`src/rtl/mem_arbiter.sv`:
```
// Shared-memory arbiter between the instruction-fetch and data ports.
// Data wins contention, but a waiting fetch is forced through after STARVE_MAX data grants.
module mem_arbiter #(
    parameter int STARVE_MAX = 4
) (
    input  logic        clk,
    input  logic        rst,
    input  logic        if_req,
    input  logic [31:0] if_addr,
    input  logic        if_kill,
    output logic        if_ack,
    output logic        if_err,
    output logic [31:0] if_rdata,
    input  logic        d_req,
    input  logic        d_we,
    input  logic [31:0] d_addr,
    input  logic [31:0] d_wdata,
    input  logic [1:0]  d_size,
    output logic        d_ack,
    output logic [31:0] d_rdata,
    output logic        mem_req,
    output logic        mem_we,
    output logic [31:0] mem_addr,
    output logic [31:0] mem_wdata,
    output logic [1:0]  mem_size,
    input  logic        mem_ready,
    input  logic [31:0] mem_rdata,
    output logic        busy,
    output logic        owner
);

    localparam logic [1:0] SIZE_WORD  = 2'b10;
    localparam logic [3:0] STARVE_LIM = 4'(STARVE_MAX);

    typedef enum logic [1:0] {IDLE, GNT_I, GNT_D, RESP} state_t;
    typedef enum logic [1:0] {RSP_NONE, RSP_I, RSP_D, RSP_ERR} resp_t;

    state_t     state;
    state_t     next_state;
    resp_t      resp_kind;
    logic [3:0] starve_cnt;
    logic       kill_lat;
    logic       fetch_live;
    logic       starve_full;
    logic       grant_i;
    logic       grant_d;
    logic       reject_i;

    // A killed fetch is invisible to arbitration for that cycle.
    assign fetch_live  = if_req && !if_kill;
    assign starve_full = (starve_cnt == STARVE_LIM);

    always_comb begin
        next_state = state;
        grant_i    = 1'b0;
        grant_d    = 1'b0;
        reject_i   = 1'b0;
        case (state)
            IDLE: begin
                if (d_req && !(fetch_live && starve_full)) begin
                    grant_d    = 1'b1;
                    next_state = GNT_D;
                end else if (fetch_live) begin
                    if (if_addr[1:0] != 2'b00) begin
                        reject_i   = 1'b1;
                        next_state = RESP;
                    end else begin
                        grant_i    = 1'b1;
                        next_state = GNT_I;
                    end
                end
            end
            GNT_I, GNT_D: begin
                if (mem_ready) next_state = RESP;
            end
            RESP:    next_state = IDLE;
            default: next_state = IDLE;
        endcase
    end

    always_ff @(posedge clk or negedge rst) begin
        if (!rst) state <= IDLE;
        else      state <= next_state;
    end

    always_ff @(posedge clk or negedge rst) begin
        if (!rst) begin
            resp_kind  <= RSP_NONE;
            starve_cnt <= 4'd0;
            kill_lat   <= 1'b0;
            mem_req    <= 1'b0;
            mem_we     <= 1'b0;
            mem_addr   <= 32'd0;
            mem_wdata  <= 32'd0;
            mem_size   <= 2'b00;
            if_rdata   <= 32'd0;
            d_rdata    <= 32'd0;
            owner      <= 1'b0;
        end else begin
            case (state)
                IDLE: begin
                    if (grant_d) begin
                        mem_req   <= 1'b1;
                        mem_we    <= d_we;
                        mem_addr  <= d_addr;
                        mem_wdata <= d_wdata;
                        mem_size  <= d_size;
                        owner     <= 1'b1;
                        resp_kind <= RSP_D;
                        if (if_req && !starve_full) starve_cnt <= starve_cnt + 4'd1;
                    end else if (grant_i) begin
                        mem_req    <= 1'b1;
                        mem_we     <= 1'b0;
                        mem_addr   <= if_addr;
                        mem_wdata  <= 32'd0;
                        mem_size   <= SIZE_WORD;
                        owner      <= 1'b0;
                        resp_kind  <= RSP_I;
                        starve_cnt <= 4'd0;
                    end else if (reject_i) begin
                        resp_kind <= RSP_ERR;
                    end
                end
                GNT_I, GNT_D: begin
                    // The kill only suppresses the ack; the memory side always completes.
                    if (state == GNT_I && if_kill) kill_lat <= 1'b1;
                    if (mem_ready) begin
                        mem_req <= 1'b0;
                        mem_we  <= 1'b0;
                        if (state == GNT_I) if_rdata <= mem_rdata;
                        else                d_rdata  <= mem_rdata;
                    end
                end
                RESP:    kill_lat <= 1'b0;
                default: ;
            endcase
        end
    end

    assign busy   = (state != IDLE);
    assign if_ack = (state == RESP) && (resp_kind == RSP_I) && !kill_lat && !if_kill;
    assign if_err = (state == RESP) && (resp_kind == RSP_ERR);
    assign d_ack  = (state == RESP) && (resp_kind == RSP_D);

endmodule
```
`config.mk`:
```
export PLATFORM = asap7
export DESIGN_NAME = mem_arbiter
export DESIGN_NICKNAME = d
export VERILOG_FILES = /design/src/rtl/mem_arbiter.sv
export SDC_FILE = /design/constraint.sdc
export NUM_CORES = 1
export LEC_CHECK = 0
export ABC_CLOCK_PERIOD_IN_PS = 428
export BUFFER_PORTS_ARGS = -buffer_cell BUFx4_ASAP7_75t_R
export CAP_MARGIN = 20
export CORE_ASPECT_RATIO = 0.8
export CORE_MARGIN = 1.2
export CORE_UTILIZATION = 45
export CORNER = WC
export DETAILED_ROUTE_END_ITERATION = 8
export PLACE_DENSITY = 0.84
export SETUP_SLACK_MARGIN = 10.0
export SYNTH_ARGS = -nofsm -noshare
export SYNTH_HDL_FRONTEND = slang
export SYNTH_SLANG_ARGS = --single-unit
```
`constraint.sdc`:
```
# times in ps, capacitances in fF
create_clock -name clk -period 428 [get_ports clk]
set_input_delay 42.8 -clock clk [delete_from_list [all_inputs] [get_ports clk]]
set_output_delay 42.8 -clock clk [all_outputs]
set_load 5 [all_outputs]
```
## Yosys cells after proc, flatten, opt, wreduce, memory -nomap -nowiden

Cells that the tools add are included.

- Add/sub/neg operators: 1
- $mul: 0
- Divide/modulo/power cells: 0
- Order comparisons: 0
- Equality and inequality tests: 12
- Shift operators: 0
- Multiplexer cells: 37
- Bitwise logic cells: 1
- Reduce and logical (&&, ||, !) cells: 30

Operator list:

| cell | count |
|---|---|
| 32-bit 2-to-1 mux | 4 |
| 2-bit 2-to-1 mux | 9 |
| 1-bit 2-to-1 mux | 17 |
| 4-bit 2-to-1 mux | 3 |
| 3-bit AND reduction | 4 |
| 1-bit logical AND | 10 |
| 2-bit nonzero test | 5 |
| 2-bit equality test (second input constant) | 4 |
| 2-bit AND reduction | 4 |
| 3-bit inequality test (second input constant) | 2 |
| 1-bit case mux with 2 select lines | 3 |
| 2-bit case mux with 3 select lines | 1 |
| 4-bit by 1-bit adder with 4-bit output (second input constant) | 1 |
| 2-bit by 1-bit equality test with 1-bit output (second input constant) | 2 |
| 4-bit by 3-bit equality test with 1-bit output (second input constant) | 1 |
| 1-bit zero test | 4 |
| 2-bit inequality test (second input constant) | 2 |
| 3-bit nonzero test | 1 |
| 2-bit zero test | 1 |
| 2-bit by 1-bit inequality test with 1-bit output (second input constant) | 1 |
| 2-bit OR reduction | 1 |
| 1-bit inverter | 1 |

- Register bits: 142
- Bits in latches: 0
- Bits in writable memories: 0
- Bits in read-only memories: 0
- Input bits: 137
- Output and inout bits: 137
- Word-level logic and storage cells: 93
- Memories kept: 0

## Longest topological paths before layout

Gate-level depths: netlist of run 1.

- Depth after elaboration: 10
- Depth in mapped cells: 7
- Depth with buffers taken out: 5

## Least setup slack after synthesis of run 1

Ideal clock, no wire load.

- Path type: reg2reg
- Start: reg state[0]
- End: reg mem_wdata[21]
- Library setup time: 33.3 ps
- Data arrival time: 401.4 ps
- Required time: 394.7 ps
- Setup slack: -6.6 ps
- Stages on the path, launching flop included: 8
- Buffers on the path: 3
- Period minus slack after synthesis: 434.6 ps
- Path through: DFFASRHQNx1 AND2x2 INVx2 AO31x2 BUFx3 BUFx2 AO32x1 BUFx2

- Longest elaborated chain between the ends: 4
- Elaborated cells between the ends (all ways): 6
- Classes of those cells: mux: 3; reduce/logical: 3

RTL lines:

| item | line | text |
|---|---|---|
| start: declaration | 38 | `state_t state;` |
| start signal: assignment | 83 | `else state <= next_state;` |
| 2-bit zero test (*) | 58, 100 |  |
| 1-bit 2-to-1 mux | 58 | `case (state)` |
| 2-bit nonzero test (no line) | n/a |  |
| 2-bit AND reduction (no line) | n/a |  |
| end signal: assignment | 106 | `mem_wdata <= d_wdata;` |
| end: declaration | 24 | `output logic [31:0] mem_wdata,` |

Mark *: on every way between the ends. The rest lies on a longest branch, timed or not.
A chain may end at the register's enable or synchronous reset.

## Worst setup path after layout of run 1

- Start: reg state[1]
- End: reg mem_req

- Longest elaborated chain between the ends: 4
- Elaborated cells between the ends (all ways): 12
- Classes of those cells: eq/ne: 4; mux: 4; reduce/logical: 4

RTL lines:

| item | line | text |
|---|---|---|
| 2-bit by 1-bit equality test with 1-bit output, or another cell as far along | 100 | `case (state)` |
| 2-bit OR reduction or 1-bit 2-to-1 mux (tied branches) | 100, 58 |  |
| 2-bit inequality test (no line), or another cell as far along | n/a |  |
| 3-bit AND reduction (no line) or 1-bit case mux with 2 select lines (tied branches) | n/a |  |
| end signal: assignment | 91 | `mem_req <= 1'b0;` |
| end signal: assignment | 103 | `mem_req <= 1'b1;` |
| end signal: assignment | 112 | `mem_req <= 1'b1;` |
| end: declaration | 21 | `output logic mem_req,` |

Several ways; a longest one is shown, not always the timed one.

==> out/results.txt, run 1 <==
Max-cap violations in this run came to 0. The number of clock buffers inserted by TritonCTS is 17. IR analysis of the VDD net gives a maximum drop of 7.94 mV. The number of nets with antenna violations after routing was 0; the total setup violations reported at the end of the flow was 0. The floorplan step defined a die boundary enclosing 294 um^2. Nature of the critical path startpoint: a register. The I/O pin count is 274. Static timing analysis puts the maximum clock frequency at 2350 MHz. Routability-driven placement finished with a final weighted congestion of 0.568. The clock passes through at most 2 buffers. The logs give 887 um for the post-route M2 wirelength and 0 for the number of antenna cells inserted.

In this run switching power makes up 40.0% of total power. Worst-case headroom to the max-slew limit: 42.9%. Startpoint of the lowest-slack hold path: d_addr[3]. The run finished with clean final reports.

CTS built an H-tree with a depth of 4. The post-synthesis average cell area was 0.139 um^2; the worst slack at placement was 4.76 ps. The share of layout cells above drive strength 1 is 44.2%, and the worst setup skew after layout is 7.92 ps. The first global-routing pass estimated 4240 um of wire. In the global route stage, overall resource usage came out at 11.1%.

The routed length per instance is 1.98 um, and the number of hold violations in the final report is 0. In this run the vertical extent of the chip is 15.6 um. After detailed routing, the M3 layer carries 1320 um of wire.

The first element of the critical path is state[1]. The logs give 48 for the site row count and 703 for the number of cells produced by synthesis. Compared with the post-synthesis result, the final layout area differs by 54.4%.

The analysis attributes to cell leakage a power of 1600 nW. For this run, the register share of the synthesized area comes to 55.0%. In the finished design, the share of the clock period the worst path needs comes to 99.6%. TritonCTS built the clock tree. The internal power was 0.00119 W; the later-pin clock latency in the skew report was 121 ps. Power spread over the standard cell area amounts to 13,200 mW/mm^2.

Counting distinct cell types in the post-synthesis netlist gives 26. Arrival time at the worst endpoint: 511 ps. For this design the total switching power over the nets is 0.000797 W. The tools report the category of the worst setup path capture point as a register.

The detailed placement HPWL was 1790 um; the final wirelength was 2740 um. The remaining global-route overflow was 0. The via count of the first global-routing pass was 8,132; the worst-path maximum fanout was 30. The wire length on M4 is 376 um, and the placeable core region is 213 um^2. Cells fill 71.0% of the core in the end.

The width of the die is 18.9 um. In the routed layout, each cell is associated on average with a via count of 6.23. The startpoint identified for the worst register-to-register timing path is state[1]. In this run the clock root is driven by a BUFx4. The data required time at the worst endpoint came out at 512 ps.

After synthesis the cells add up to 97.9 um^2. For the via count, the log shows 8,586. The post-synthesis register bit count works out to 142.

Clock-pin slew was measured on the worst setup and hold paths at 23 ps. Most frequent standard cell in the layout excluding fill and tap cells: BUFx4. Setup repair after global routing could not meet its margin everywhere. The run gives 1 as the total number of yosys warnings. The post-route minimum period came out at 426 ps.

The measured slew at the worst slew-check pin is 183 ps, and the clock group share of total power is 14.7%. The number of buffer cells added on primary ports came out at 273. In the layout the commonest cells are 270 x BUFx4, 195 x BUFx2, 146 x INVx1, 142 x DFFASRHQNx1, 142 x TIEHIx1.

For this run, the detailed router's first-pass iteration total came to 4. The run gives 30.8% as the part of the power in registers. In this run, the number of DRC markers left after iteration 0 of detailed routing was 305. The worst setup margin is 1.76 ps.

The logs give 0 for the final count of pins violating max slew and 75 for the largest net degree at the start of global routing. At the end of the flow, the number of nets in the layout was 1,407. For the part of the total power dissipated in combinational logic, the log shows 54.5%. The tightest min-delay check is of the input port to register type.

The initial utilization of the core area, before any placement, comes to 46.0%. CTS saw 142 sinks. In the routed design, unresolved DRC markers number 0. The kind of critical path was register to register.
## layout make-up
class | count | area (um^2)
Timing Repair Buffer | 485 | 44.7
Tie cell | 142 | 6.21
Clock buffer | 22 | 4.10
Multi-Input combinational cell | 334 | 31.8
Fill cell | 1014 | 61.7
Inverter | 148 | 6.52
Clock inverter | 10 | 1.15
Sequential cell | 142 | 53.8
Tap cell | 96 | 2.80
## synth_stat cells (all sizes together)
master,number,share of area [%]
OR3,3,0.27
BUF,78,6.1
NAND2,34,3.1
AOI22,1,0.15
AND3,34,3.0
AO21,103,9.2
AND5,1,0.12
AO31,2,0.48
OA21,37,3.9
NOR2,67,6.0
TIEHI,1,0.045
OR5,1,0.12
INV,148,6.6
AO32,37,4.4
OR2,1,0.089
OAI21,3,0.36
AND2,5,0.51
OR4,3,0.31
AND4,2,0.21
DFFASRHQN,142,55
## worst max-delay path, stage by stage, from the launching register on
cell,delay [ps]
DFFASRHQNx1,118
BUFx3,50
BUFx2,32
AND3x1,32
BUFx5,61
OR3x1,62
NAND2x1,19
## registers in the layout (all words and copies together) (netlist names)
signal	flops
mem_we	1
state	2
mem_addr	32
mem_req	1
mem_wdata	32
mem_size	2
resp_kind	2
d_rdata	32
owner	1
starve_cnt	4
if_rdata	32
kill_lat	1
## what timing repair did
| action | CTS | global route |
|---|---|---|
| setup buffers | 4 | 5 |
| pin swaps | 0 | 4 |
| gates cloned | 0 | 1 |
| endpoints found under the hold margin | 209 | 1 |
| setup endpoints to repair | 7 | 80 |
| hold buffers | 175 | 2 |
## routing by layer
metal	vias to the layer above	part of all wire [%]	GRT usage, %
M7	-	0	0
M6	0	0	0
M5	0	5.5	3.73
M4	154	14	5.03
M3	723	48	21.9
M2	4511	32	23.7
M1	3198	-	-
## worst paths after layout
check	end	slack (ps)	depth (start not counted)
setup reg to reg	mem_req	2	6
hold / removal	mem_addr[3]	12	4
setup / recovery	mem_req	2	6
min in group asynchronous	d_rdata[10]	15	5
hold reg to reg	mem_size[1]	83	1
max in group asynchronous	d_rdata[9]	313	5
## per-stage QoR
step                      hold WS, ps  setup TNS [ps]  cell area, um^2  total power (W)  cells
after floorplan                  14.6               0              104          0.00135    844
after global placement           77.9               0              131          0.00164   1160
after detailed placement         77.8               0              131          0.00165   1160
after CTS                        3.59               0              150          0.00197   1371
after global routing             3.64           -1.19              151          0.00206   1379
final                            11.8               0              151          0.00199   1379
## power groups by stage
stage          Clock (W)  Sequential (W)  Combinational, W
6_report        0.000292        0.000613           0.00109
2_1_floorplan          0        0.000609          0.000743
5_1_grt         0.000305        0.000622           0.00113
3_3_place_gp           0        0.000616           0.00103
3_5_place_dp           0        0.000618           0.00104
4_1_cts         0.000295        0.000612           0.00107
## cell families after synthesis
logic type	count (synthesis)	synth area share, %
buf+inv	226	12.8
compound gates	183	18.5
simple gates	151	13.7
flops	142	55.0
other cells	1	0.0447
(Power assumes the default switching activity.)
==> inputs of run 2 (changes only) <==
--- a/config.mk
+++ b/config.mk
@@ -14,6 +14,7 @@
 export CORNER = WC
 export DETAILED_ROUTE_END_ITERATION = 8
 export PLACE_DENSITY = 0.84
+export RECOVER_POWER = 100
 export SETUP_SLACK_MARGIN = 10.0
 export SYNTH_ARGS = -nofsm -noshare
 export SYNTH_HDL_FRONTEND = slang
==> run 2 against run 1 <==
The run now ends with max-slew violations unresolved. First-iteration DRC count increased by 2.6%. Wire length about the same. Register-to-register slack hardly changed. Via count hardly changed. Critical path depth unchanged. Hold slack about the same. Utilization shrank 0.16 points. Flip-flop and latch count unchanged. Clock power barely moved. Largest cell class unchanged.
==> out/results.txt, run 2 (synthesized netlist as in run 1, its figures left out) <==
Worst setup skew after layout: 7.87 ps (-0.0508 ps). Maximum clock path buffer count: 2 (unchanged). The tools report the first element of the critical path as state[1]. TritonCTS built the clock tree. The critical path is of the register to register type. The via count of the first global-routing pass is 8,132 (unchanged). The width of the die came out at 18.9 um (unchanged).

Portion of the clock cycle consumed by the worst path in the final layout: 99.6% (about the same). The worst-path maximum fanout was 30 (unchanged). The maximum level of the CTS H-tree was 4 (unchanged); the power density of the placed cells was 13,200 mW/mm^2 (+0.19%). For the detailed placement HPWL, the log shows 1790 um (unchanged). The run gives 510 ps (about the same) as the arrival time at the worst endpoint. For the aggregate global-route resource usage, the log shows 11.1% (unchanged).

The relative area change from synthesis to final layout is 54.0%, and the wire length of the first global-routing pass is 4240 um (unchanged). The run gives -61.0% (-100 points) as the worst-case headroom to the max-slew limit. Number of search-and-repair iterations in the first detailed-routing pass: 4 (unchanged).

The library cell used most frequently in the layout, excluding fill and tap cells, is BUFx4. The via count came out at 8,579 (-0.082%). In this run the most critical hold path is launched from d_addr[3]. The number of clock buffers inserted by TritonCTS was 17 (unchanged). The tools report the number of violations reported at the end of detailed-routing iteration 0 as 313 (+2.6%). The tools report the endpoint with the worst hold slack as mem_addr[3]. The y dimension of the die was 15.6 um (unchanged). The run gives 1590 nW (-0.53%) as the leakage power. For the total setup violations reported at the end of the flow, the log shows 0 (unchanged).

The worst setup slack for register-to-register paths is 2 ps (about the same), and the number of sinks on the clock net is 142 (unchanged). The final count of pins violating max slew is 75 (+75), and the max-cap check violation count is 0 (unchanged). The total negative slack was 0 ps (unchanged); the largest net degree at the start of global routing was 75 (unchanged).

The top cell types in the final layout, fill and taps aside, are 270 x BUFx4, 200 x BUFx2, 146 x INVx1, 142 x DFFASRHQNx1, 142 x TIEHIx1. Number of buffer cells added on primary ports: 273 (unchanged). For the number of antenna cells inserted, the log shows 0 (unchanged). The checks that failed: max-slew violations. The run finished, with violations left. Setup repair after global routing could not meet its margin everywhere.

The site row count was 48 (unchanged). The post-route minimum period is 426 ps (-0.0677 ps). The type of the tightest min-delay check is input port to register.

The smallest hold slack is 11.8 ps (-0.0109 ps), and the starting density of the core is 46.0% (unchanged). The clock-pin slew of the registers on the worst-case setup and hold paths came out at 23 ps (about the same). For the final wirelength, the log shows 2740 um (about the same). CTS placed an instance of BUFx4 at the clock tree root.

STA classifies the critical path startpoint as a register. The routed length per instance is 1.98 um (about the same). The measured slew at the worst slew-check pin came out at 515 ps (+333 ps). The worst-case reg-to-reg path depth came out at 6 (unchanged). The endpoint of the worst-slack reg-to-reg timing path is mem_req.

The run gives 0 (unchanged) as the number of nets with antenna violations after routing. The tools report the highest achievable clock rate as 2350 MHz (about the same). The final layout net count is 1,407 (unchanged). The area of the die is 294 um^2 (unchanged), and the DRC violations left is 0 (unchanged). The I/O pin count came out at 274 (unchanged). Maximum vdd drop: 7.94 mV (about the same). The startpoint identified for the worst register-to-register timing path is state[1].

The cell depth of the worst hold path was 4 (unchanged); the placeable core region was 213 um^2 (unchanged). The via count normalized by instance count was 6.22 (about the same). Share of layout cells above drive strength 1: 44.2% (unchanged). The category of the worst setup path capture point was a register. The data required time at the worst endpoint came out at 512 ps (about the same). The later-pin clock latency in the skew report was 121 ps (about the same); the remaining global-route overflow was 0 (unchanged). The number of hold violations in the final report came out at 0 (unchanged). The global placement routability congestion was 0.568 (unchanged).
## run 2: metal layers
| metal | track usage (%) | routed length [um] | part of all wire [%] |
|---|---|---|---|
| M2 | 23.7 | 883 | 32 |
| M3 | 21.9 | 1320 | 48 |
| M4 | 5.03 | 383 | 14 |
| M5 | 3.73 | 151 | 5.5 |
| M6 | 0 | 0 | 0 |
| M7 | 0 | 0 | 0 |
## run 2: worst max-delay path by stage
stage | cells after the start | slack (ps) | endpoint
global route | 6 | -1 | mem_req
CTS | 4 | 2 | busy
floorplan | 7 | 11 | mem_wdata[21]
finish | 6 | 2 | mem_req
global placement | 6 | 8 | starve_cnt[1]
detailed placement | 6 | 5 | starve_cnt[1]
## run 2: area by class of cell
type / instances / area [um^2]
clock buffers: 22 / 4.10
inverters: 148 / 6.52
well taps: 96 / 2.80
clock inverters: 10 / 1.15
fillers: 1020 / 62.0
multi-input cells: 334 / 31.8
tie cells: 142 / 6.21
flip-flops and latches: 142 / 53.8
repair buffers: 485 / 44.3
## run 2: power breakdown
part           switching (W)  leakage, nW  internal [W]
clock network       0.000128         98.9      0.000164
registers          0.0000932          336      0.000520
logic               0.000575         1150      0.000508
## run 2: what timing repair did
action / in CTS / in global routing
gates cloned: 0 / 1
pin swaps: 0 / 4
setup buffers: 4 / 5
hold buffers: 175 / 2
endpoints found under the setup margin: 7 / 80
endpoints found under the hold margin: 209 / 1
## run 2: worst max-delay path, stage by stage, from the launching register on
cell         delay, ps
DFFASRHQNx1        118
BUFx3               50
BUFx2               32
AND3x1              32
BUFx5               61
OR3x1               62
NAND2x1             19
## run 2: per-stage QoR
step	setup slack (ps)	utilization (%)	power (W)	instance area (um^2)	cells
finish	1.82	70.9	0.00199	151	1379
global route	-1.19	70.9	0.00205	151	1379
CTS	2.48	70.5	0.00197	150	1371
detailed placement	4.76	61.7	0.00165	131	1160
global placement	8.40	61.7	0.00164	131	1160
floorplan	10.6	-	0.00135	104	844
==> inputs of run 3 (changes only) <==
--- a/config.mk
+++ b/config.mk
@@ -10,10 +10,10 @@
 export CAP_MARGIN = 20
 export CORE_ASPECT_RATIO = 0.8
 export CORE_MARGIN = 1.2
-export CORE_UTILIZATION = 45
+export CORE_UTILIZATION = 48
 export CORNER = WC
 export DETAILED_ROUTE_END_ITERATION = 8
-export PLACE_DENSITY = 0.84
+export PLACE_DENSITY = 0.88
 export RECOVER_POWER = 100
 export SETUP_SLACK_MARGIN = 10.0
 export SYNTH_ARGS = -nofsm -noshare
==> run 3 against run 2 <==
The flow still finishes with violations (max-slew violations). Clock power about the same. Largest cell class unchanged. Critical path depth down 2. Flip-flop and latch count unchanged. Global-route usage up 0.90 points. Non-clock buffer count down 1. Highest routed layer unchanged.
==> out/results.txt, run 3 (synthesized netlist as in run 1, its figures left out) <==
The flow ran to the end, but the final reports show violations. The final reports fail on max-slew violations. The tools report the area of the die as 279 um^2 (-5.4%). Share of layout cells above drive strength 1: 44.1% (about the same). The top cell types in the final layout, fill and taps aside, are 271 x BUFx4, 194 x BUFx2, 146 x INVx1, 142 x DFFASRHQNx1, 142 x TIEHIx1. The standard cell area after detailed placement was 132 um^2 (+0.34%). The run gives 274 (unchanged) as the I/O pin count. The worst-path maximum fanout was 3 (-90%). Setup repair after global routing could not meet its margin everywhere. Kind of critical path: register to output port.

The total power draw was 0.00200 W (+0.34%); the worst slack at placement was 13.1 ps (+8.33 ps). The total setup violations reported at the end of the flow is 0 (unchanged), and the relative area change from synthesis to final layout is 54.5%. The logs give 2750 um (+0.62%) for the final wirelength and 4 (unchanged) for the number of search-and-repair iterations in the first detailed-routing pass. The via count normalized by instance count was 6.37 (+2.4%); the y dimension of the die was 15.2 um (-2.7%). For the data required time at the worst endpoint, the log shows 385 ps (-127 ps).

STA classifies the critical path startpoint as a register. The number of clock buffers inserted by TritonCTS was 17 (unchanged). The number of antenna cells inserted is 0 (unchanged), and the maximum vdd drop is 6.52 mV (-18%). The run gives 0 (unchanged) as the remaining global-route overflow.

The highest achievable clock rate was 2410 MHz (+2.8%). For the maximum level of the CTS H-tree, the log shows 4 (unchanged). The power density of the placed cells is 13,200 mW/mm^2 (about the same), and the largest net degree at the start of global routing is 79 (+5.3%).

Leaving out fill and tap cells, the most frequent cell in the layout is BUFx4. The worst setup skew after layout was 7.70 ps (-0.161 ps). The post-route standard cell area excluding fillers came out at 151 um^2 (+0.32%). TritonCTS built the clock tree.

The number of buffer cells added on primary ports was 273 (unchanged). The smallest hold slack was 8.87 ps (-2.96 ps). Type of the tightest min-delay check: input port to register. The clock-pin slew of the registers on the worst-case setup and hold paths is 23 ps (about the same), and the via count is 8,755 (+2.1%). The number of sinks on the clock net was 142 (unchanged); the starting density of the core was 49.6% (+3.6 points).

STA classifies the critical path endpoint as an output port. The wire length of the first global-routing pass was 4280 um (+0.94%); the arrival time at the worst endpoint was 372 ps (-139 ps). The logs give 0.582 (+2.4%) for the global placement routability congestion and 2 (unchanged) for the maximum clock path buffer count. Final count of pins violating max slew: 79 (+5.3%).

The logs give 13.3 ps (+11.4 ps) for the worst setup margin and 0 (unchanged) for the number of nets with antenna violations after routing. The placeable core region is 197 um^2 (-7.3%). For the worst-case headroom to the max-slew limit, the log shows -74.8% (-14 points). The measured slew at the worst slew-check pin was 559 ps (+44.0 ps); the aggregate global-route resource usage was 12.0% (+0.90 points). The portion of the clock cycle consumed by the worst path in the final layout is 96.9% (-2.7 points), and the post-route minimum period is 415 ps (-11.4 ps). The number of cells after detailed placement is 1,161 (+0.086%).

The run gives 0 (unchanged) as the max-cap check violation count. For the number of hold violations in the final report, the log shows 0 (unchanged). The routed length per instance is 2.00 um (+0.99%). Number of violations reported at the end of detailed-routing iteration 0: 199 (-36%). The tools report the clock root buffer as BUFx4. The logs give 1590 nW (about the same) for the leakage power and 0 (unchanged) for the DRC violations left. The site row count came out at 46 (-4.2%). The detailed placement HPWL was 1830 um (+2.1%); the final layout net count was 1,406 (-0.071%). The via count of the first global-routing pass was 8,193 (+0.75%); the later-pin clock latency in the skew report was 122 ps (about the same).

The width of the die was 18.4 um (-2.8%). The filler-free cell count of the finished design was 1,374 (-0.36%).
-- run 3: cell types whose count changed in the layout (fill, tap and decap cells not counted), sizes merged --
cell / delta
BUF: -3
CKINVDC: +3
INV: -1
-- run 3: critical path: stages, from the launching register on --
cell	delay, ps
DFFASRHQNx1	97
BUFx3	43
OR4x1	59
INVx1	19
BUFx6f	31
-- run 3: cell type report --
cell class / count / area [um^2]
tie cells: 142 / 6.21
fillers: 836 / 45.9
clock buffers: 20 / 3.89
repair buffers: 484 / 44.2
inverters: 148 / 6.52
flip-flops and latches: 142 / 53.8
well taps: 92 / 2.68
clock inverters: 12 / 2.06
multi-input cells: 334 / 31.8
-- run 3: metal layers --
layer / vias up / routed length (um) / GRT usage [%]
M3: 816 / 1370 / 24.4
M6: 0 / 0 / 0
M1: 3196 / - / -
M5: 0 / 175 / 4.86
M4: 187 / 372 / 4.99
M7: - / 0 / 0
M2: 4556 / 833 / 24.5
-- run 3: final timing paths --
check	endpoint	start	cells past startpoint	slack, ps
setup / recovery	if_err	state[1]	4	13
hold / removal	kill_lat	if_kill	4	9
setup reg to reg	mem_addr[22]	state[1]	6	14
hold reg to reg	mem_size[1]	mem_size[1]	1	85
max in group asynchronous	if_rdata[21]	rst	5	129
min in group asynchronous	mem_wdata[15]	rst	5	41
-- run 3: report_power, final --
part | total, W | internal, W | leakage (nW) | switching, W
Sequential | 0.000615 | 0.000520 | 336 | 0.0000942
Combinational | 0.00109 | 0.000505 | 1150 | 0.000580
Clock | 0.000295 | 0.000161 | 99.9 | 0.000134
Total | 0.00200 | 0.00119 | 1590 | 0.000809
-- run 3: metrics by stage --
stage | TNS [ps] | util (%)
4_1_cts | 0 | 76.7
2_1_floorplan | 0 | -
3_3_place_gp | 0 | 66.8
5_1_grt | -0.251 | 76.7
3_5_place_dp | 0 | 66.8
6_report | 0 | 76.7
-- run 3: repair_timing --
| item | CTS | global route |
|---|---|---|
| setup buffers | 5 | 0 |
| gates cloned | 0 | 0 |
| endpoints found under the setup margin | 4 | 13 |
| hold buffers | 174 | 2 |
| endpoints found under the hold margin | 212 | 1 |
| pin swaps | 2 | 0 |
